This design was run with a modified .lib file in place of the original IHP SG13G2 PDK's. Gate delays, capacitances and power were changed (see the excerpt below), so these are not the results of the original IHP SG13G2. The PDK's .lef, .gds and wire RC files are unchanged.

### config.mk
export PLATFORM = ihp-sg13g2
export DESIGN_NAME = uart_cmd_exec
export DESIGN_NICKNAME = d
export VERILOG_FILES = /design/src/rtl/uart_cmd_exec.sv
export SDC_FILE = /design/constraint.sdc
export NUM_CORES = 1
export LEC_CHECK = 0
export BUFFER_PORTS_ARGS = -buffer_cell sg13g2_buf_2
export CAP_MARGIN = 15
export CORE_MARGIN = 24
export CORE_UTILIZATION = 40
export CTS_CLUSTER_SIZE = 7
export DETAILED_ROUTE_END_ITERATION = 8
export LIB_FILES = /design/modified/sg13g2_stdcell_typ_1p20V_25C.lib
export SLEW_MARGIN = 20
export SYNTH_ARGS = -nofsm -noshare
export SYNTH_HDL_FRONTEND = slang
export SYNTH_SLANG_ARGS = --single-unit
### constraint.sdc
create_clock -name clk -period 1.5 [get_ports clk]
set_clock_uncertainty 0.15 [all_clocks]
set_input_delay 0.225 -clock clk [delete_from_list [all_inputs] [get_ports clk]]
set_output_delay 0.225 -clock clk [all_outputs]
set_load 0.01 [all_outputs]
### src/rtl/uart_cmd_exec.sv
// rtl/uart_cmd_exec.sv - parses a received UART line in shared RAM and writes the response string.
// Optional 'L' (hex length) opcode is enabled by defining UART_CMD_LEN_EN.
module uart_cmd_exec #(
  parameter int WIDTH      = 8,
  parameter int LEN        = 256,
  parameter int RXSTR_BASE = 0,
  parameter int TXSTR_BASE = 128,
  localparam int AW        = $clog2(LEN)
) (
  input  logic             clk,
  input  logic             rst,
  input  logic             cmd_valid,
  input  logic [AW-1:0]    cmd_len,
  output logic             msg_valid,
  output logic [AW-1:0]    msg_len,
  output logic [AW-1:0]    addr,
  output logic [WIDTH-1:0] din,
  input  logic [WIDTH-1:0] dout,
  output logic             we
);

  typedef enum logic [2:0] {
    S_IDLE,
    S_OP_RD,
    S_OP_DEC,
    S_EXEC,
    S_CR,
    S_LF,
    S_DONE
  } state_t;

  localparam logic [AW-1:0] RX_A = AW'(RXSTR_BASE);
  localparam logic [AW-1:0] TX_A = AW'(TXSTR_BASE);
  localparam logic [AW-1:0] CAP  = AW'(LEN - TXSTR_BASE - 2);

  localparam logic [7:0] CH_E  = 8'h45;
  localparam logic [7:0] CH_R  = 8'h52;
  localparam logic [7:0] CH_U  = 8'h55;
  localparam logic [7:0] CH_L  = 8'h4C;
  localparam logic [7:0] CH_Q  = 8'h3F;
  localparam logic [7:0] CH_CR = 8'h0D;
  localparam logic [7:0] CH_LF = 8'h0A;

`ifdef UART_CMD_LEN_EN
  localparam bit LEN_OP_EN = 1'b1;
`else
  localparam bit LEN_OP_EN = 1'b0;
`endif

  state_t          state_q, state_d;
  logic [AW-1:0]   n_q, n_d;
  logic [AW-1:0]   m_q, m_d;
  logic [AW-1:0]   i_q, i_d;
  logic [AW-1:0]   k_q, k_d;
  logic [AW-1:0]   msg_len_q, msg_len_d;
  logic [7:0]      op_q, op_d;
  logic            phase_q, phase_d;

  logic [AW-1:0]   addr_c;
  logic [7:0]      wdat_c;
  logic            we_c;
  logic            msg_valid_c;
  logic [AW-1:0]   n_in;

  function automatic logic [7:0] xform(input logic [7:0] op, input logic [7:0] b);
    if (op == CH_U && b >= 8'h61 && b <= 8'h7A) return b - 8'h20;
    return b;
  endfunction

`ifdef UART_CMD_LEN_EN
  logic [7:0] n8;
  assign n8 = 8'(n_q);

  function automatic logic [7:0] hex_digit(input logic [3:0] v);
    return (v < 4'd10) ? (8'h30 + {4'h0, v}) : (8'h37 + {4'h0, v});
  endfunction
`endif

  // Payload length excludes the op byte and the terminator, floored at zero.
  assign n_in = (cmd_len > AW'(1)) ? (cmd_len - AW'(2)) : '0;

  always_comb begin
    state_d     = state_q;
    n_d         = n_q;
    m_d         = m_q;
    i_d         = i_q;
    k_d         = k_q;
    op_d        = op_q;
    phase_d     = phase_q;
    msg_len_d   = msg_len_q;
    addr_c      = '0;
    wdat_c      = '0;
    we_c        = 1'b0;
    msg_valid_c = 1'b0;

    case (state_q)
      S_IDLE: begin
        if (cmd_valid) begin
          n_d     = n_in;
          m_d     = (n_in > CAP) ? CAP : n_in;
          i_d     = '0;
          k_d     = '0;
          phase_d = 1'b0;
          state_d = (cmd_len > AW'(1)) ? S_OP_RD : S_CR;
        end
      end

      S_OP_RD: begin
        addr_c  = RX_A;
        state_d = S_OP_DEC;
      end

      S_OP_DEC: begin
        op_d = dout[7:0];
        if (dout[7:0] == CH_E || dout[7:0] == CH_R || dout[7:0] == CH_U) begin
          state_d = (m_q == '0) ? S_CR : S_EXEC;
        end else if (LEN_OP_EN && dout[7:0] == CH_L) begin
          state_d = S_EXEC;
        end else begin
          addr_c  = TX_A;
          wdat_c  = CH_Q;
          we_c    = 1'b1;
          k_d     = k_q + AW'(1);
          state_d = S_CR;
        end
      end

      S_EXEC: begin
`ifdef UART_CMD_LEN_EN
        if (op_q == CH_L) begin
          addr_c = TX_A + k_q;
          wdat_c = hex_digit(k_q[0] ? n8[3:0] : n8[7:4]);
          we_c   = 1'b1;
          k_d    = k_q + AW'(1);
          if (k_q[0]) state_d = S_CR;
        end else
`endif
        // Read phase addresses the payload byte; write phase stores it one cycle later.
        if (!phase_q) begin
          addr_c  = RX_A + AW'(1) + ((op_q == CH_R) ? (n_q - AW'(1) - i_q) : i_q);
          phase_d = 1'b1;
        end else begin
          addr_c  = TX_A + k_q;
          wdat_c  = xform(op_q, dout[7:0]);
          we_c    = 1'b1;
          k_d     = k_q + AW'(1);
          i_d     = i_q + AW'(1);
          phase_d = 1'b0;
          if (i_q + AW'(1) == m_q) state_d = S_CR;
        end
      end

      S_CR: begin
        addr_c  = TX_A + k_q;
        wdat_c  = CH_CR;
        we_c    = 1'b1;
        k_d     = k_q + AW'(1);
        state_d = S_LF;
      end

      S_LF: begin
        addr_c    = TX_A + k_q;
        wdat_c    = CH_LF;
        we_c      = 1'b1;
        msg_len_d = k_q + AW'(1);
        state_d   = S_DONE;
      end

      S_DONE: begin
        msg_valid_c = 1'b1;
        state_d     = S_IDLE;
      end

      default: state_d = S_IDLE;
    endcase
  end

  always_ff @(posedge clk) begin
    if (rst) begin
      state_q   <= S_IDLE;
      n_q       <= '0;
      m_q       <= '0;
      i_q       <= '0;
      k_q       <= '0;
      op_q      <= '0;
      phase_q   <= 1'b0;
      msg_len_q <= '0;
    end else begin
      state_q   <= state_d;
      n_q       <= n_d;
      m_q       <= m_d;
      i_q       <= i_d;
      k_q       <= k_d;
      op_q      <= op_d;
      phase_q   <= phase_d;
      msg_len_q <= msg_len_d;
    end
  end

  assign addr      = addr_c;
  assign din       = WIDTH'(wdat_c);
  assign we        = we_c;
  assign msg_valid = msg_valid_c;
  assign msg_len   = msg_len_q;

endmodule

### ihp-sg13g2_excerpts/config.mk
# From ihp-sg13g2/config.mk (excerpt)
# The design's config.mk overrides what is set with ?=.
export DONT_USE_CELLS += \
sg13g2_lgcp_1 \
sg13g2_sighold \
sg13g2_slgcp_1 \
sg13g2_dfrbp_2
export CORE_MARGIN ?= 17.5
export PLACE_DENSITY ?= 0.65
export MIN_ROUTING_LAYER    ?= Metal2
export MAX_ROUTING_LAYER    ?= Metal5
### ihp-sg13g2_excerpts/tech.lef
# From ihp-sg13g2/lef/sg13g2_tech.lef (excerpt)
LAYER Metal1
  TYPE ROUTING ;
  DIRECTION HORIZONTAL ;
  PITCH 0.42 ;
  WIDTH 0.16 ;
END Metal1
LAYER Metal2
  TYPE ROUTING ;
  DIRECTION VERTICAL ;
  PITCH 0.48 ;
  WIDTH 0.20 ;
END Metal2
LAYER Metal3
  TYPE ROUTING ;
  DIRECTION HORIZONTAL ;
  PITCH 0.42 ;
  WIDTH 0.20 ;
END Metal3
LAYER Metal4
  TYPE ROUTING ;
  DIRECTION VERTICAL ;
  PITCH 0.48 ;
  WIDTH 0.20 ;
END Metal4
LAYER Metal5
  TYPE ROUTING ;
  DIRECTION HORIZONTAL ;
  PITCH 0.42 ;
  WIDTH 0.20 ;
END Metal5
# From ihp-sg13g2/lef/sg13g2_stdcell.lef (excerpt)
SITE CoreSite
  CLASS CORE ;
  SIZE 0.48 BY 3.78 ;
END CoreSite
### ihp-sg13g2_excerpts/setRC.tcl
# From ihp-sg13g2/setRC.tcl (excerpt)
# kohm/um and pF/um, for estimates until the routed wires are extracted.
set_layer_rc -layer Metal2 -resistance 2.53519E-03 -capacitance 1.69121E-04
set_layer_rc -layer Metal3 -resistance 1.54329E-03 -capacitance 1.82832E-04
set_layer_rc -layer Metal4 -resistance 6.31424E-04 -capacitance 1.66454E-04
set_layer_rc -layer Metal5 -resistance 6.84051E-04 -capacitance 8.57431E-05
set_wire_rc -signal -resistance 2.07259E-03 -capacitance 1.73072E-04
set_wire_rc -clock -resistance 2.48603E-03 -capacitance 1.44812E-04
### ihp-sg13g2_excerpts/modified/cells.lib
/* modified .lib (not the original values) */
/* An excerpt, not the whole library; the values are the modified ones that the flow read. Cells:
   for some kinds of gate, the type with the most instances after synthesis (run 1). It also covers
   part of the worst setup path after synthesis (run 1). Some of that path's arcs have their delay
   table, with only the index points near the path's slews and loads. Of an arc's conditions, only
   those that set its delay on the path are kept. Further tables are examples, with their first few
   index points only. Everything else is left out. */
/* /design/modified/sg13g2_stdcell_typ_1p20V_25C.lib (modified) */
library (sg13g2_stdcell_typ_1p20V_25C) {
  delay_model : table_lookup;
  capacitive_load_unit (1,pf);
  leakage_power_unit : "1pW";
  time_unit : "1ns";
  voltage_unit : "1V";
  nom_voltage : 1.2;
  power_lut_template (POWER_7x7ds1) {
    variable_1 : input_transition_time;
    variable_2 : total_output_net_capacitance;
  }
  lu_table_template (TIMING_DELAY_7x7ds1) {
    variable_1 : input_net_transition;
    variable_2 : total_output_net_capacitance;
  }
  power_lut_template (passive_POWER_7x1ds1) {
    variable_1 : input_transition_time;
  }
  cell (sg13g2_a21oi_1) {
    area : 9.072;
    cell_leakage_power : 42.3565;
    pin (Y) {
      direction : "output";
      function : "!((A1*A2)+B1)";
      internal_power () {
        related_pin : "B1";
        rise_power (POWER_7x7ds1) {
          index_1 ("0.0186, 0.0966, 0.174");
          index_2 ("0.001, 0.0234");
          values ( \
            "0.00119058, 0.00142813", \
            "0.00115902, 0.00129601", \
            "0.00124078, 0.00125537" \
          );
        }
      }
    }
    pin (A1) {
      direction : "input";
      capacitance : 0.00346601;
    }
    pin (A2) {
      direction : "input";
      capacitance : 0.00350691;
    }
    pin (B1) {
      direction : "input";
      capacitance : 0.00331003;
    }
  }
  cell (sg13g2_a221oi_1) {
    area : 14.5152;
    pin (Y) {
      direction : "output";
      function : "!((A1*A2)+(B1*B2)+C1)";
      timing () {
        related_pin : "C1";
        timing_sense : negative_unate;
        timing_type : combinational;
        when : "(A1 * !A2 * !B1 * !B2)";
        cell_fall (TIMING_DELAY_7x7ds1) {
          index_1 ("0.174, 0.3294, 0.6408");
          index_2 ("0.001, 0.0234");
          values ( \
            "0.0510805, 0.126619", \
            "0.0653022, 0.168965", \
            "0.0836928, 0.230679" \
          );
        }
      }
    }
    pin (A1) {
      direction : "input";
      capacitance : 0.00341153;
    }
    pin (A2) {
      direction : "input";
      capacitance : 0.00345284;
    }
    pin (B1) {
      direction : "input";
      capacitance : 0.00336321;
    }
    pin (B2) {
      direction : "input";
      capacitance : 0.00347368;
    }
    pin (C1) {
      direction : "input";
      capacitance : 0.00328429;
    }
  }
  cell (sg13g2_and2_1) {
    area : 9.072;
    cell_leakage_power : 74.3094;
    pin (X) {
      direction : "output";
      function : "(A*B)";
      timing () {
        related_pin : "A";
        timing_sense : positive_unate;
        timing_type : combinational;
        cell_rise (TIMING_DELAY_7x7ds1) {
          index_1 ("0.0186, 0.0966, 0.174");
          index_2 ("0.001, 0.0234");
          values ( \
            "0.051712, 0.105364", \
            "0.07682, 0.131231", \
            "0.0932966, 0.148352" \
          );
        }
      }
    }
    pin (A) {
      direction : "input";
      capacitance : 0.00193235;
    }
    pin (B) {
      direction : "input";
      capacitance : 0.00192745;
    }
  }
  cell (sg13g2_buf_1) {
    area : 7.2576;
    cell_leakage_power : 49.6426;
    pin (X) {
      direction : "output";
      function : "A";
    }
    pin (A) {
      direction : "input";
      capacitance : 0.00208232;
    }
  }
  cell (sg13g2_buf_16) {
    area : 45.36;
    pin (X) {
      direction : "output";
      function : "A";
      timing () {
        related_pin : "A";
        timing_sense : positive_unate;
        timing_type : combinational;
        cell_fall (TIMING_DELAY_7x7ds1) {
          index_1 ("0.0186, 0.0966");
          index_2 ("0.001, 0.3744");
          values ( \
            "0.0473422, 0.09717", \
            "0.0751177, 0.125916" \
          );
        }
      }
    }
    pin (A) {
      direction : "input";
      capacitance : 0.0156859;
    }
  }
  cell (sg13g2_dfrbpq_1) {
    area : 48.9888;
    cell_leakage_power : 265.468;
    pin (Q) {
      direction : "output";
      function : "IQ";
      timing () {
        related_pin : "CLK";
        timing_sense : non_unate;
        timing_type : rising_edge;
        cell_fall (TIMING_DELAY_7x7ds1) {
          index_1 ("0.0186, 0.0966, 0.174");
          index_2 ("0.001, 0.0234");
          values ( \
            "0.118799, 0.161021", \
            "0.147758, 0.190077", \
            "0.167226, 0.209522" \
          );
        }
      }
    }
    pin (CLK) {
      direction : "input";
      capacitance : 0.00224344;
      internal_power () {
        rise_power (passive_POWER_7x1ds1) {
          index_1 ("0.0186, 0.0966, 0.174");
          values ( \
            "0.0104945, 0.0101275, 0.0101526" \
          );
        }
      }
    }
    pin (D) {
      direction : "input";
      capacitance : 0.00114989;
    }
    pin (RESET_B) {
      direction : "input";
      capacitance : 0.00412019;
    }
    ff (IQ,IQN) {
      clear : "RESET_B'";
      clocked_on : "CLK";
      next_state : "D";
    }
  }
  cell (sg13g2_inv_1) {
    area : 5.4432;
    cell_leakage_power : 30.2415;
    pin (Y) {
      direction : "output";
      function : "!(A)";
      timing () {
        related_pin : "A";
        timing_sense : negative_unate;
        timing_type : combinational;
        cell_rise (TIMING_DELAY_7x7ds1) {
          index_1 ("0.0186, 0.0966");
          index_2 ("0.001, 0.0234, 0.039");
          values ( \
            "0.0195365, 0.0806521, 0.12173", \
            "0.0378417, 0.12101, 0.163725" \
          );
        }
      }
    }
    pin (A) {
      direction : "input";
      capacitance : 0.00324022;
    }
  }
  cell (sg13g2_mux2_1) {
    area : 18.144;
    cell_leakage_power : 197.071;
    pin (X) {
      direction : "output";
      function : "(!S*A0)+(S*A1)";
    }
    pin (A0) {
      direction : "input";
      capacitance : 0.0030308;
    }
    pin (A1) {
      direction : "input";
      capacitance : 0.00314422;
    }
    pin (S) {
      direction : "input";
      capacitance : 0.00550484;
    }
  }
  cell (sg13g2_mux2_2) {
    area : 19.9584;
    pin (X) {
      direction : "output";
      function : "(!S*A0)+(S*A1)";
      timing () {
        related_pin : "S";
        timing_sense : negative_unate;
        timing_type : combinational;
        when : "(A0 * !A1)";
        cell_fall (TIMING_DELAY_7x7ds1) {
          index_1 ("0.0186, 0.0966, 0.174");
          index_2 ("0.001, 0.0468, 0.078");
          values ( \
            "0.140765, 0.209928, 0.243399", \
            "0.170119, 0.239503, 0.272803", \
            "0.188869, 0.258083, 0.291529" \
          );
        }
      }
    }
    pin (A0) {
      direction : "input";
      capacitance : 0.00302157;
    }
    pin (A1) {
      direction : "input";
      capacitance : 0.00313404;
    }
    pin (S) {
      direction : "input";
      capacitance : 0.00549598;
    }
  }
  cell (sg13g2_nand2_1) {
    area : 7.2576;
    cell_leakage_power : 38.9979;
    pin (Y) {
      direction : "output";
      function : "!(A*B)";
    }
    pin (A) {
      direction : "input";
      capacitance : 0.00279935;
    }
    pin (B) {
      direction : "input";
      capacitance : 0.00288878;
    }
  }
  cell (sg13g2_nand4_1) {
    area : 10.8864;
    pin (Y) {
      direction : "output";
      function : "!(A*B*C*D)";
      timing () {
        related_pin : "D";
        timing_sense : negative_unate;
        timing_type : combinational;
        cell_fall (TIMING_DELAY_7x7ds1) {
          index_1 ("0.0186, 0.0966");
          index_2 ("0.001, 0.0234");
          values ( \
            "0.0705129, 0.221756", \
            "0.0924749, 0.246487" \
          );
        }
      }
    }
    pin (A) {
      direction : "input";
      capacitance : 0.0027849;
    }
    pin (B) {
      direction : "input";
      capacitance : 0.00292003;
    }
    pin (C) {
      direction : "input";
      capacitance : 0.0029382;
    }
    pin (D) {
      direction : "input";
      capacitance : 0.00290936;
    }
  }
  cell (sg13g2_nor2_1) {
    area : 7.2576;
    cell_leakage_power : 38.1448;
    pin (Y) {
      direction : "output";
      function : "!(A+B)";
      internal_power () {
        related_pin : "B";
        rise_power (POWER_7x7ds1) {
          index_1 ("0.0186, 0.0966");
          index_2 ("0.001, 0.0234, 0.039");
          values ( \
            "0.00193233, 0.00229375, 0.00229592", \
            "0.00186016, 0.00207464, 0.00210536" \
          );
        }
      }
    }
    pin (A) {
      direction : "input";
      capacitance : 0.00231092;
    }
    pin (B) {
      direction : "input";
      capacitance : 0.00221849;
    }
  }
  cell (sg13g2_nor3_2) {
    area : 16.3296;
    pin (Y) {
      direction : "output";
      function : "!(A+B+C)";
      timing () {
        related_pin : "A";
        timing_sense : negative_unate;
        timing_type : combinational;
        cell_rise (TIMING_DELAY_7x7ds1) {
          index_1 ("0.0186, 0.0966, 0.174");
          index_2 ("0.001, 0.0468");
          values ( \
            "0.0530635, 0.20863", \
            "0.0721167, 0.229422", \
            "0.083429, 0.245942" \
          );
        }
      }
    }
    pin (A) {
      direction : "input";
      capacitance : 0.00437736;
    }
    pin (B) {
      direction : "input";
      capacitance : 0.00437137;
    }
    pin (C) {
      direction : "input";
      capacitance : 0.00423461;
    }
  }
  cell (sg13g2_o21ai_1) {
    area : 9.072;
    cell_leakage_power : 73.4512;
    pin (Y) {
      direction : "output";
      function : "!((A1+A2)*B1)";
      timing () {
        related_pin : "A1";
        timing_sense : negative_unate;
        timing_type : combinational;
        cell_rise (TIMING_DELAY_7x7ds1) {
          index_1 ("0.0186, 0.0966");
          index_2 ("0.001, 0.0234");
          values ( \
            "0.0735256, 0.24599", \
            "0.104883, 0.281635" \
          );
        }
      }
    }
    pin (A1) {
      direction : "input";
      capacitance : 0.00276467;
    }
    pin (A2) {
      direction : "input";
      capacitance : 0.00273929;
    }
    pin (B1) {
      direction : "input";
      capacitance : 0.0026319;
    }
  }
  cell (sg13g2_or2_1) {
    area : 9.072;
    cell_leakage_power : 52.8517;
    pin (X) {
      direction : "output";
      function : "(A+B)";
      timing () {
        related_pin : "A";
        timing_sense : positive_unate;
        timing_type : combinational;
        cell_rise (TIMING_DELAY_7x7ds1) {
          index_1 ("0.0186, 0.0966");
          index_2 ("0.001, 0.0234");
          values ( \
            "0.0377657, 0.0819685", \
            "0.0626654, 0.107219" \
          );
        }
      }
    }
    pin (A) {
      direction : "input";
      capacitance : 0.00207375;
    }
    pin (B) {
      direction : "input";
      capacitance : 0.00192958;
    }
  }
  cell (sg13g2_tiehi) {
    area : 7.2576;
    cell_leakage_power : 45.8722;
    pin (L_HI) {
      direction : "output";
      function : "1";
    }
  }
  cell (sg13g2_xnor2_1) {
    area : 14.5152;
    cell_leakage_power : 157.761;
    pin (Y) {
      direction : "output";
      function : "!(A^B)";
      timing () {
        related_pin : "B";
        timing_sense : non_unate;
        timing_type : combinational;
        cell_rise (TIMING_DELAY_7x7ds1) {
          index_1 ("0.0186, 0.0966");
          index_2 ("0.001, 0.0234");
          values ( \
            "0.035355, 0.135158", \
            "0.0565793, 0.162167" \
          );
        }
      }
    }
    pin (A) {
      direction : "input";
      capacitance : 0.00579044;
    }
    pin (B) {
      direction : "input";
      capacitance : 0.00524096;
    }
  }
}
# results with the modified .lib
The excerpt's cells in the synthesized netlist (run 1)
{ "synth_cells_by_type": {"columns": ["cell_type", "count", "total_area_um2"], "rows": [
  ["nor2_1", 72, 522.5],
  ["nand2_1", 59, 428.2],
  ["dfrbpq_1", 51, 2498.4],
  ["a21oi_1", 48, 435.5],
  ["o21ai_1", 44, 399.2],
  ["buf_1", 34, 246.8],
  ["xnor2_1", 18, 261.3],
  ["inv_1", 17, 92.5],
  ["and2_1", 15, 136.1],
  ["a221oi_1", 10, 145.2],
  ["nand4_1", 7, 76.2],
  ["or2_1", 4, 36.3],
  ["nor3_2", 3, 49.0],
  ["buf_16", 2, 90.7],
  ["mux2_1", 2, 36.3],
  ["mux2_2", 1, 20.0],
  ["tiehi", 1, 7.3],
  ["other types (24)", 135, 1530.7],
  ["total", 523, 7012.1]
]} }

Cell delays on the worst setup path before layout (run 1)
No wires, ideal clock.
{ "synth_launch": {"path_type": "flip-flop to output port", "launch_clock_arrival_ns": 0.0000} }
{ "synth_path_arcs": {"columns": ["cell_type", "arc", "edges", "input_slew_ns", "load_pF", "arc_delay_ns", "out_arrival_ns"], "rows": [
  ["dfrbpq_1", "CLK->Q", "rise->fall", 0.0000, 0.0154, 0.1391, 0.1391],
  ["buf_16", "A->X", "fall->fall", 0.0430, 0.0262, 0.0594, 0.1985],
  ["nor2b_2", "B_N->Y", "fall->fall", 0.0163, 0.0071, 0.0585, 0.2570],
  ["o21ai_1", "A1->Y", "fall->rise", 0.0220, 0.0132, 0.1692, 0.4262],
  ["a221oi_1", "C1->Y", "rise->fall", 0.1818, 0.0044, 0.0636, 0.4898],
  ["nor3_2", "A->Y", "fall->rise", 0.0609, 0.0128, 0.1037, 0.5934],
  ["mux2_2", "S->X", "rise->fall", 0.0904, 0.0052, 0.1742, 0.7676],
  ["xnor2_1", "B->Y", "fall->rise", 0.0352, 0.0084, 0.0733, 0.8408],
  ["nand4_1", "D->Y", "rise->fall", 0.0756, 0.0058, 0.1191, 0.9599],
  ["xnor2_1", "A->Y", "fall->fall", 0.0930, 0.0026, 0.0840, 1.0439],
  ["o21ai_1", "A2->Y", "fall->rise", 0.0319, 0.0100, 0.1401, 1.1840]
]} }
{ "synth_path_end": {"arrival_ns": 1.1840, "t_required_ns": 1.1250, "slack_ns": -0.0590} }

# results with the modified .lib
==> PnR_summary.wiki, run 1 <==
{| class="wikitable"
! Metric !! Value
|-
| Post-layout worst setup margin || -0.2667 ns
|-
| Count of final setup violators || 7
|-
| Starting Density || 0.4134
|-
| First drt pass iteration count || 4
|-
| Synth top cells by count || 72 x sg13g2_nor2_1, 59 x sg13g2_nand2_1, 51 x sg13g2_dfrbpq_1, 48 x sg13g2_a21oi_1, 44 x sg13g2_o21ai_1
|-
| Internal Pwr Total || around 2.4 mW
|-
| Total Metal3 wirelength after detailed routing || between 5 and 6 mm
|-
| Critical path start-end classification || flop to primary output
|-
| Iteration-0 DRC Markers || ~240
|-
| Cell seen most often among critical-path stages || sg13g2_buf_2
|-
| Share of final-layout standard cells stronger than drive strength 1 || 0.1515
|-
| Routed Metal2 length || 7.976 mm
|-
| Final weighted congestion in routability-driven placement || 0.4852
|-
| Maximum number of pins on one net before global-route repair || 9
|-
| Unrepaired setup endpoints after global routing || yes
|-
| Area growth from synthesis to final layout || 17.46%
|-
| Residual DRC || 0
|-
| Final core occ || 0.4856
|-
| Max FO, Critical Path || 4
|-
| Number of max-cap violations || 0
|-
| Core Footprint || approximately 17000 um^2
|-
| Number of port buffers || 44
|-
| Crit start category || flop
|-
| Net switching power || about 0.84 mW
|-
| Post-DRT Antenna Nets || 0
|-
| Number of cells on the critical path || 12
|-
| Max stage delay on crit path || about 0.18 ns
|-
| Hold worst-path end || state_q[1]
|-
| Remaining global-route overflow || 0
|-
| Worst Setup SP || i_q[2]
|-
| YS warnings || 1
|-
| Via density || 5.675
|-
| Metal4 wirelength from detailed routing || ~700 um
|-
| Required time reported for the critical path endpoint || around 1.1 ns
|-
| Path class of the lowest-slack min-delay path || primary input to flop
|-
| Pins over their fanout limit || 0
|-
| Site row count || 34
|-
| Power, Total || about 3.2 mW
|-
| Worst path top cell family by delay || buffers and inverters
|-
| Mean instance size in the synthesized netlist || roughly 13 um^2
|-
| Vias in the first global route || approximately 3800
|-
| Buffer depth of the longest clock path || 2
|-
| TritonCTS Buffers || 9
|-
| Half-perimeter wire length of the detailed placement result || between 10 and 15 mm
|-
| Routed WL per cell || 21.43 um
|-
| Violations in the final reports || setup timing
|-
| Most common cell in the netlist || sg13g2_nor2_1
|-
| Wire length of the first global-routing pass || roughly 23 mm
|-
| Worst Reg2Reg Path Length in Cells || 12
|-
| Switching share of total power || 0.2618
|-
| Worst min-delay path startpoint || rst
|-
| Share of the synthesized area in the top cell type || 0.3563
|-
| Clk network pwr share || 0.161
|-
| Via count || a little under 4000
|-
| Root buffer cell || sg13g2_buf_4
|-
| Count of nets after finishing || slightly below 700
|-
| Max frequency || around 570 MHz
|-
| Clock latency on the worst-skew pair || between 0.15 and 0.2 ns
|-
| Worst slew margin relative to its limit || 0.9114
|-
| N_taps || 0
|-
| TritonCTS clock tree || built
|-
| Number of distinct library cell variants in the gate-level netlist after synthesis || between 40 and 50
|-
| I/O pins || between 40 and 50
|-
| # fillers || about 1100
|-
| Number of hold violations in the final report || 0
|-
| Critical Path End Type || primary output
|-
| Status || complete, but fails checks
|-
| Inserted Diodes || 0
|-
| Synth top area cells || sg13g2_dfrbpq_1 36%, sg13g2_nor2_1 7.5%, sg13g2_a21oi_1 6.2%, sg13g2_nand2_1 6.1%, sg13g2_o21ai_1 5.7%
|-
| Post-synth top flop || sg13g2_dfrbpq_1
|-
| Gate Count Post-Synth || between 500 and 600
|-
| Min-Delay Path Depth || 2
|-
| Standby leakage power || around 420 nW
|-
| Share of power burned in combinational logic || 0.231
|-
| Part of the cycle the worst path needs || 1.178
|-
| Initial antenna violation count || 0
|-
| Min Tclk post-route || roughly 1.8 ns
|-
| Post-cts hold buffer count || 0
|-
| Combined global-route utilization of all metal layers || 0.05961
|-
| Worst Max-Slew Pin Slew || 0.2221 ns
|-
| Crit-path slowest cell || sg13g2_mux2_2
|-
| Part of the power in registers || 0.608
|-
| Clock sink count || 51
|-
| Die Area || 32550 um^2
|-
| CP Buf/Inv Count || 4
|-
| Dominant cell type by area after synthesis || sg13g2_dfrbpq_1
|-
| Register-to-register setup slack || ~0.1 ns
|-
| Worst IR Drop VDD || ~7.4 mV
|-
| CTS H-tree lvls || 3
|-
| Synthesized area || roughly 7000 um^2
|-
| Setup slack at placement || -0.06512 ns
|-
| Sequential fraction of the synthesis area || 0.3563
|-
| Slew Viols, Final || 0
|-
| Cell chain of the critical path || buf_2, nor2b_2, nor2_2, a221oi_1, nor3_2, mux2_2, xnor2_1, buf_1, buf_2, xor2_1, o21ai_1, buf_2
|-
| Total wire length after detailed routing || 14.58 mm
|-
| Synth Register Bits || 51
|-
| CTS clock-pin slew for the worst setup and hold paths || ~0.040 ns
|-
| Die boundary height || between 150 and 200 um
|-
| Die width || around 180 um
|-
| Crit Reg-Reg Endpoint || state_q[1]
|-
| Arrival time of data at the critical path endpoint || approximately 1.4 ns
|-
| Power density over cell area || approximately 390 nW/um^2
|-
| Reg-to-Reg Start || i_q[0]
|}
cells by family after synthesis:
family,synth area share
compound gates,0.1772
xor+xnor,0.05589
buf+inv,0.09263
flops,0.3563
mux,0.008021
other cells,0.001035
simple gates,0.3090
worst max-delay path by stage:
stage	endpoint	slack (ns)
after floorplan	addr[7]	-0.04
after global placement	addr[7]	-0.04
after detailed placement	state_q[1]	-0.07
after CTS	addr[7]	-0.21
after global routing	addr[6]	-0.36
final	addr[6]	-0.27
cells in the final DEF (no fill, tap or decap), types with 3 or more instances in the layout:
master,instances
sg13g2_nand2b_1,19
sg13g2_inv_1,17
sg13g2_a21o_1,6
sg13g2_a21oi_2,3
sg13g2_xnor2_1,18
sg13g2_a221oi_1,10
sg13g2_buf_8,3
sg13g2_nor2b_1,16
sg13g2_o21ai_1,44
sg13g2_nor3_1,9
sg13g2_nor2_1,71
sg13g2_nor3_2,4
sg13g2_nand3_1,16
sg13g2_a22oi_1,16
sg13g2_xor2_1,9
sg13g2_or2_1,4
sg13g2_nor2b_2,5
sg13g2_and2_1,14
sg13g2_buf_4,11
sg13g2_nand4_1,7
sg13g2_buf_2,60
sg13g2_a21oi_1,45
sg13g2_nand2_1,58
sg13g2_nand3b_1,3
sg13g2_dfrbpq_2,4
sg13g2_buf_1,81
sg13g2_and3_1,4
sg13g2_nor4_1,7
sg13g2_dfrbpq_1,47
sg13g2_tiehi,51
area by class of cell:
cell class              count  area (um^2)  area share
clock buffers              16        190.5     0.02313
tie cells                  51        370.1     0.04493
multi-input cells         405         3899      0.4733
flip-flops and latches     51         2506      0.3042
repair buffers            139         1172      0.1423
inverters                  18        99.79     0.01211
metal layers:
metal | vias to the layer above | track usage | part of all wire
Metal4 | 2 | 0.0004052 | 0.048
Metal1 | 2063 | - | -
Metal5 | - | 0 | 0.0014
Metal2 | 1697 | 0.1578 | 0.55
Metal3 | 97 | 0.08815 | 0.40
stage by stage:
stage / setup TNS, ns / area, um^2 / instances / hold slack (ns)
6_report: -1.328 / 8237 / 680 / 0.02490
3_3_place_gp: -0.05360 / 7780 / 644 / 0.06792
3_5_place_dp: -0.2176 / 7780 / 644 / 0.06980
5_1_grt: -2.105 / 8237 / 680 / 0.01863
2_1_floorplan: -0.03714 / 7377 / 573 / 0.05670
4_1_cts: -1.258 / 8118 / 671 / 0.01638
power by group through the flow:
stage	registers [mW]	clock network, mW	logic [mW]
floorplan	1.95	0	0.525
detailed placement	1.98	0	0.717
global route	1.97	0.589	0.857
finish	1.96	0.518	0.744
CTS	1.96	0.541	0.737
global placement	1.98	0	0.702
state kept, by name, summed over array words and instances, names as in the netlist:
register and cells:
n_q 8, phase_q 1, msg_len 8, k_q 8, i_q 8, op_q 8
m_q 7, state_q 3
what timing repair did:
item / CTS / global route
endpoints found under the setup margin: 10 / 11
gates cloned: 0 / 0
pin swaps: 19 / 20
setup buffers: 14 / 9
resized for setup: 13 / 14
(Power assumes the default switching activity.)
==> run 2: changes to the inputs <==
Settings changed: CORE_ASPECT_RATIO from default to 0.8, CTS_BUF_LIST from default to sg13g2_buf_8.
# results with the modified .lib
==> run 2 against run 1 <==
Design area up 0.53%. Core utilization rose by 0.84 points. Register-to-register slack barely moved. The flow still finishes with violations (setup timing). Sequential power hardly changed. First-iteration DRC count is 31% lower. Global-route usage up 0.16 points. Setup slack better by 0.081 ns. Highest routed layer is now Metal4. Largest cell class unchanged.
==> PnR_summary.wiki, run 2 (synthesis gave the netlist of run 1 again) <==
{| class="wikitable"
! Metric !! Value
|-
| Status || complete, but fails checks
|-
| Violations in the final reports || setup timing
|-
| Post-layout worst setup margin || -0.1859 ns (+0.08088 ns)
|-
| Crit start category || flop
|-
| # fillers || 1042 (-1.4%)
|-
| Die boundary height || 166.4 um (-7.7%)
|-
| Wire length of the first global-routing pass || 23.90 mm (+2.3%)
|-
| Final weighted congestion in routability-driven placement || 0.4868 (+0.33%)
|-
| Instance area at placement || 7795 um^2 (+0.19%)
|-
| Number of port buffers || 44 (unchanged)
|-
| Die width || 196.0 um (+8.7%)
|-
| Remaining global-route overflow || 0 (unchanged)
|-
| Clock sink count || 51 (unchanged)
|-
| Initial antenna violation count || 0 (unchanged)
|-
| Arrival time of data at the critical path endpoint || 1.31 ns (-0.08 ns)
|-
| Iteration-0 DRC Markers || 162 (-31%)
|-
| Area growth from synthesis to final layout || 18.09%
|-
| Worst slew margin relative to its limit || 0.9162 (+0.004751)
|-
| Via count || 3821 (-0.98%)
|-
| Max FO, Critical Path || 5 (+1)
|-
| Required time reported for the critical path endpoint || 1.12 ns (about the same)
|-
| Path class of the lowest-slack min-delay path || flop to flop
|-
| Area used by sequential logic in the layout || 2509 um^2 (+0.14%)
|-
| Total non-filler cell area in the finished layout || 8281 um^2 (+0.53%)
|-
| I/O pins || 45 (unchanged)
|-
| Slew Viols, Final || 0 (unchanged)
|-
| Min Tclk post-route || 1.686 ns (-0.08088 ns)
|-
| CTS clock-pin slew for the worst setup and hold paths || 0.02 ns (-0.02 ns)
|-
| Count of nets after finishing || 690 (-0.58%)
|-
| Post-cts hold buffer count || 0 (unchanged)
|-
| Part of the cycle the worst path needs || 1.124 (-0.05392)
|-
| Maximum number of pins on one net before global-route repair || 9 (unchanged)
|-
| Power density over cell area || 406.7 nW/um^2 (+4.0%)
|-
| Starting Density || 0.4183 (+0.004921)
|-
| Pins over their fanout limit || 0 (unchanged)
|-
| Worst Hold Slack || 0.07420 ns (+0.04930 ns)
|-
| Root buffer cell || sg13g2_buf_8
|-
| Vias in the first global route || 3960 (+4.2%)
|-
| Site row count || 30 (-12%)
|-
| Critical Path End Type || primary output
|-
| Max stage delay on crit path || 0.15 ns (-0.03 ns)
|-
| CTS H-tree lvls || 3 (unchanged)
|-
| N_taps || 0 (unchanged)
|-
| Inserted Diodes || 0 (unchanged)
|-
| Clock latency on the worst-skew pair || 0.13 ns (-0.04 ns)
|-
| Total wire length after detailed routing || 14.56 mm (-0.11%)
|-
| Standby leakage power || 410.1 nW (-2.6%)
|-
| Routed WL per cell || 21.60 um (+0.78%)
|-
| Count of final setup violators || 7 (unchanged)
|-
| Metal4 wirelength from detailed routing || 268 um (-62%)
|-
| Cell seen most often among critical-path stages || sg13g2_xnor2_1
|-
| Power, Total || 3.368 mW (+4.5%)
|-
| Total Metal3 wirelength after detailed routing || 6.691 mm (+14%)
|-
| Post-DRT Antenna Nets || 0 (unchanged)
|-
| Number of hold violations in the final report || 0 (unchanged)
|-
| Commonest cells after routing, fill and taps aside || 73 x sg13g2_buf_1, 71 x sg13g2_nor2_1, 59 x sg13g2_nand2_1
|-
| Unrepaired setup endpoints after global routing || yes
|-
| Cell chain of the critical path || nand2b_1, a21o_2, a221oi_1, nor3_2, mux2_2, xnor2_1, nand4_1, xnor2_1, o21ai_1, buf_2
|-
| Buffer depth of the longest clock path || 2 (unchanged)
|-
| Core Footprint || 16770 um^2 (-1.2%)
|-
| Area taken by multi-input logic gates || 3886 um^2 (-0.33%)
|-
| Residual DRC || 0 (unchanged)
|-
| Combined global-route utilization of all metal layers || 0.06117 (+0.001558)
|-
| Most frequent standard cell in the layout excluding fill and tap cells || sg13g2_buf_1
|-
| TritonCTS Buffers || 9 (unchanged)
|-
| Half-perimeter wire length of the detailed placement result || 11.82 mm (+3.2%)
|-
| Max frequency || 593.2 MHz (+4.8%)
|-
| Die Area || 32630 um^2 (+0.25%)
|-
| Routed Metal2 length || 7.598 mm (-4.7%)
|-
| Worst IR Drop VDD || 7.021 mV (-5.3%)
|-
| TritonCTS clock tree || built
|-
| Crit-path slowest cell || sg13g2_a21o_2
|-
| Number of max-cap violations || 0 (unchanged)
|-
| Worst Max-Slew Pin Slew || 0.2102 ns (-0.01191 ns)
|-
| Via density || 5.669 (-0.10%)
|-
| First drt pass iteration count || 4 (unchanged)
|-
| Share of final-layout standard cells stronger than drive strength 1 || 0.1469 (-0.004586)
|-
| Critical path start-end classification || flop to primary output
|}
run 2: power by group:
part | switching (mW) | internal (mW)
clock | 0.324 | 0.334
sequential | 0.0624 | 1.91
combinational | 0.489 | 0.252
run 2: cell type report:
type                            count  area share
Timing Repair Buffer              135      0.1420
Multi-Input combinational cell    405      0.4693
Clock buffer                        9     0.02564
Inverter                           18     0.01205
Sequential cell                    51      0.3030
Tie cell                           51     0.04470
Clock inverter                      5    0.003287
run 2: routing by layer:
metal   GRT usage  up-vias  part of all wire
Metal1          -     2056                 -
Metal4  0.0009373        0             0.018
Metal3     0.1013       66              0.46
Metal5          0        -                 0
Metal2     0.1473     1699              0.52
run 2: what timing repair did:
item	CTS	global route
setup buffers	11	8
resized for setup	18	16
setup endpoints to repair	9	10
pin swaps	20	13
run 2: final timing paths:
path / end / cells after the start / startpoint / slack [ns]
worst min-delay path: msg_len[1] / 2 / msg_len[1] / 0.07
worst min register to register: msg_len[1] / 2 / msg_len[1] / 0.07
worst max register to register: state_q[1] / 11 / i_q[0] / 0.09
worst max-delay path: addr[7] / 10 / n_q[1] / -0.19
run 2: critical path: cells and delay by family, from the launching register on:
family                    cells  cell delay [ns]
AOI/OAI and AO/OA             3             0.41
xor gates and xnor gates      2             0.17
buffers and inverters         1             0.09
DFF                           1             0.14
muxes                         1             0.13
and+or+nand+nor               3             0.25
run 2: metrics by stage:
step | util | worst slack [ns] | TNS [ns] | cells
2_1_floorplan | - | -0.03714 | -0.03714 | 573
3_3_place_gp | 0.4649 | -0.02705 | -0.03029 | 646
3_5_place_dp | 0.4649 | -0.07353 | -0.1791 | 646
4_1_cts | 0.4864 | -0.1832 | -0.7632 | 667
5_1_grt | 0.4939 | -0.3091 | -1.796 | 674
6_report | 0.4939 | -0.1859 | -0.8604 | 674
==> run 3: changes to the inputs <==
Settings changed: CORE_MARGIN 24 to default, PLACE_DENSITY_LB_ADDON from default to 0.3, RECOVER_POWER from default to 50.
# results with the modified .lib
==> run 3 against run 2 <==
The run still ends with setup timing unresolved. Register-to-register slack worse by 0.02 ns. Flip-flop and latch count stayed put. Worst hold slack worse by 0.0020 ns. Non-clock buffer count rose by 4. Setup slack got worse by 0.032 ns. First-iteration DRC count up 15%. Die area decreased by 14%. Total power grew 0.62%. Wire length is 1.3% lower.
==> PnR_summary.wiki, run 3 (synthesis gave the netlist of run 1 again) <==
{| class="wikitable"
! Metric !! Value
|-
| Cell seen most often among critical-path stages || sg13g2_xnor2_1
|-
| Die Area || 28080 um^2 (-14%)
|-
| Half-perimeter wire length of the detailed placement result || 11.59 mm (-1.9%)
|-
| Crit Reg-Reg Endpoint || state_q[1]
|-
| Unrepaired setup endpoints after global routing || yes
|-
| Routed Metal2 length || 7.299 mm (-3.9%)
|-
| Remaining global-route overflow || 0 (unchanged)
|-
| Worst IR Drop VDD || 7.260 mV (+3.4%)
|-
| Pins over their fanout limit || 0 (unchanged)
|-
| Critical path start-end classification || flop to primary output
|-
| Post-cts hold buffer count || 0 (unchanged)
|-
| N_taps || 0 (unchanged)
|-
| Critical Path End Type || primary output
|-
| Path class of the lowest-slack min-delay path || flop to flop
|-
| CP Buf/Inv Count || 2 (+1)
|-
| Final weighted congestion in routability-driven placement || 0.4707 (-3.3%)
|-
| Maximum number of pins on one net before global-route repair || 9 (unchanged)
|-
| Area growth from synthesis to final layout || 17.67%
|-
| Number of placed instances with taps included || 655 (+1.4%)
|-
| Count of final setup violators || 6 (-1)
|-
| Site row count || 30 (unchanged)
|-
| Post-layout worst setup margin || -0.2174 ns (-0.03156 ns)
|-
| Max stage delay on crit path || 0.16 ns (about the same)
|-
| Internal Pwr Total || 2.496 mW (+0.19%)
|-
| Wire length of the first global-routing pass || 23.30 mm (-2.5%)
|-
| Required time reported for the critical path endpoint || 1.12 ns (about the same)
|-
| Share of power burned in combinational logic || 0.221 (about the same)
|-
| Starting Density || 0.4197 (+0.001363)
|-
| Residual DRC || 0 (unchanged)
|-
| Routed WL per cell || 21.20 um (-1.9%)
|-
| Instance area at placement || 7864 um^2 (+0.88%)
|-
| Net switching power || 0.8924 mW (+1.8%)
|-
| Number of port buffers || 44 (unchanged)
|-
| Status || complete, but fails checks
|-
| Power density over cell area || 410.7 nW/um^2 (+0.98%)
|-
| Worst path top cell family by delay || compound AO/OA/AOI/OAI gates
|-
| TritonCTS Buffers || 9 (unchanged)
|-
| Hold worst-path end || msg_len[5]
|-
| Commonest cells after routing, fill and taps aside || 91 x sg13g2_buf_1, 72 x sg13g2_nor2_1, 57 x sg13g2_nand2_1
|-
| Register-to-register setup slack || 0.07 ns (-0.02 ns)
|-
| Max FO, Critical Path || 4 (-1)
|-
| Slew Viols, Final || 0 (unchanged)
|-
| Share of final-layout standard cells stronger than drive strength 1 || 0.1283 (-0.01857)
|-
| Total Metal3 wirelength after detailed routing || 6.894 mm (+3.0%)
|-
| Arrival time of data at the critical path endpoint || 1.34 ns (+0.03 ns)
|-
| I/O pins || 45 (unchanged)
|-
| Number of max-cap violations || 0 (unchanged)
|-
| Worst slew margin relative to its limit || 0.9024 (-0.01379)
|-
| Die boundary height || 153.4 um (-7.8%)
|-
| CTS H-tree lvls || 3 (unchanged)
|-
| Initial antenna violation count || 0 (unchanged)
|-
| Crit start category || flop
|-
| Post-DRT Antenna Nets || 0 (unchanged)
|-
| Number of hold violations in the final report || 0 (unchanged)
|-
| Via density || 5.572 (-1.7%)
|-
| Worst Reg2Reg Path Length in Cells || 11 (unchanged)
|-
| Total wire length after detailed routing || 14.37 mm (-1.3%)
|-
| Most frequent standard cell in the layout excluding fill and tap cells || sg13g2_buf_1
|-
| Switching share of total power || 0.2633 (+0.003165)
|-
| Core Footprint || 16710 um^2 (-0.33%)
|-
| Count of nets after finishing || 694 (+0.58%)
|-
| Iteration-0 DRC Markers || 186 (+15%)
|-
| Clock latency on the worst-skew pair || 0.12 ns (about the same)
|-
| Crit-path slowest cell || sg13g2_a221oi_1
|-
| Inserted Diodes || 0 (unchanged)
|-
| Vias in the first global route || 3918 (-1.1%)
|-
| Part of the cycle the worst path needs || 1.145 (+0.02104)
|-
| Cell chain of the critical path || nand2b_1, a21o_1, buf_1, a221oi_1, nor3_2, mux2_2, xnor2_1, nand4_1, xnor2_1, o21ai_1, buf_2
|-
| Total non-filler cell area in the finished layout || 8252 um^2 (-0.35%)
|-
| Root buffer cell || sg13g2_buf_8
|-
| Combined global-route utilization of all metal layers || 0.06982 (+0.008657)
|-
| Via count || 3778 (-1.1%)
|-
| First drt pass iteration count || 4 (unchanged)
|-
| Min Tclk post-route || 1.717 ns (+0.03156 ns)
|-
| Clk network pwr share || 0.195 (about the same)
|-
| Finished Layout Cells || 678 (+0.59%)
|-
| Metal4 wirelength from detailed routing || 178 um (-34%)
|-
| Buffer depth of the longest clock path || 2 (unchanged)
|-
| Min-Delay Path Depth || 2 (unchanged)
|-
| Worst min-delay path startpoint || msg_len[5]
|-
| Max frequency || 582.3 MHz (-1.8%)
|-
| Worst Max-Slew Pin Slew || 0.2448 ns (+0.03458 ns)
|-
| Violations in the final reports || setup timing
|-
| Standby leakage power || 405.9 nW (-1.0%)
|-
| Die width || 183.0 um (-6.6%)
|-
| CTS clock-pin slew for the worst setup and hold paths || 0.02 ns (about the same)
|-
| Setup slack at placement || -0.08807 ns (-0.01453 ns)
|-
| Part of the power in registers || 0.584 (about the same)
|-
| TritonCTS clock tree || built
|-
| Reg-to-Reg Start || i_q[0]
|-
| Clock sink count || 51 (unchanged)
|}
==> run 3: cell types whose count changed in the layout (fill, tap and decap cells not counted), sizes merged <==
| cell | change |
|---|---|
| buf | +4 |
==> run 3: worst min-delay path, stage by stage, from the launching register on <==
cell and delay, ns:
sg13g2_dfrbpq_1 0.13, sg13g2_a21oi_1 0.05, sg13g2_nor2_1 0.02
==> run 3: what timing repair did <==
action,CTS,global route
resized for setup,18,12
setup endpoints to repair,8,11
pin swaps,20,13
setup buffers,11,5
==> run 3: area by class of cell <==
cell class,count,area [um^2]
Clock buffer,9,212.3
Clock inverter,5,27.22
Fill cell,1055,8459
Inverter,18,101.6
Multi-Input combinational cell,405,3896
Sequential cell,51,2509
Tie cell,51,370.1
Timing Repair Buffer,139,1136
==> run 3: per-stage QoR <==
stage / util / total power, mW / hold WS [ns] / TNS (ns)
after floorplan: - / 2.471 / 0.05670 / -0.03714
after global placement: 0.4706 / 2.685 / 0.06931 / -0.04784
after detailed placement: 0.4706 / 2.710 / 0.07092 / -0.1776
after CTS: 0.4923 / 3.396 / 0.07233 / -0.5906
after global routing: 0.4938 / 3.574 / 0.07252 / -1.253
final: 0.4938 / 3.389 / 0.07225 / -0.6631
==> run 3: worst max-delay path by stage <==
| stage | slack (ns) | end | cells after the start | from |
|---|---|---|---|---|
| 2_1_floorplan | -0.04 | addr[7] | 10 | i_q[2] |
| 3_3_place_gp | -0.02 | addr[7] | 11 | i_q[2] |
| 3_5_place_dp | -0.09 | addr[6] | 12 | i_q[1] |
| 4_1_cts | -0.19 | addr[7] | 11 | n_q[1] |
| 5_1_grt | -0.31 | addr[7] | 11 | n_q[1] |
| 6_report | -0.22 | addr[7] | 11 | n_q[1] |
==> run 3: power by group through the flow <==
stage / clock network, mW / registers (mW) / logic [mW]
after global placement: 0 / 1.98 / 0.704
after global routing: 0.735 / 1.99 / 0.850
after floorplan: 0 / 1.95 / 0.525
after CTS: 0.681 / 1.97 / 0.741
final: 0.662 / 1.98 / 0.749
after detailed placement: 0 / 1.99 / 0.724
==> run 3: layer usage <==
layer   GRT usage  up-vias  part of all wire
Metal2     0.1656     1676              0.51
Metal3     0.1184       43              0.48
Metal5          0        -                 0
Metal1          -     2059                 -
Metal4          0        0             0.012
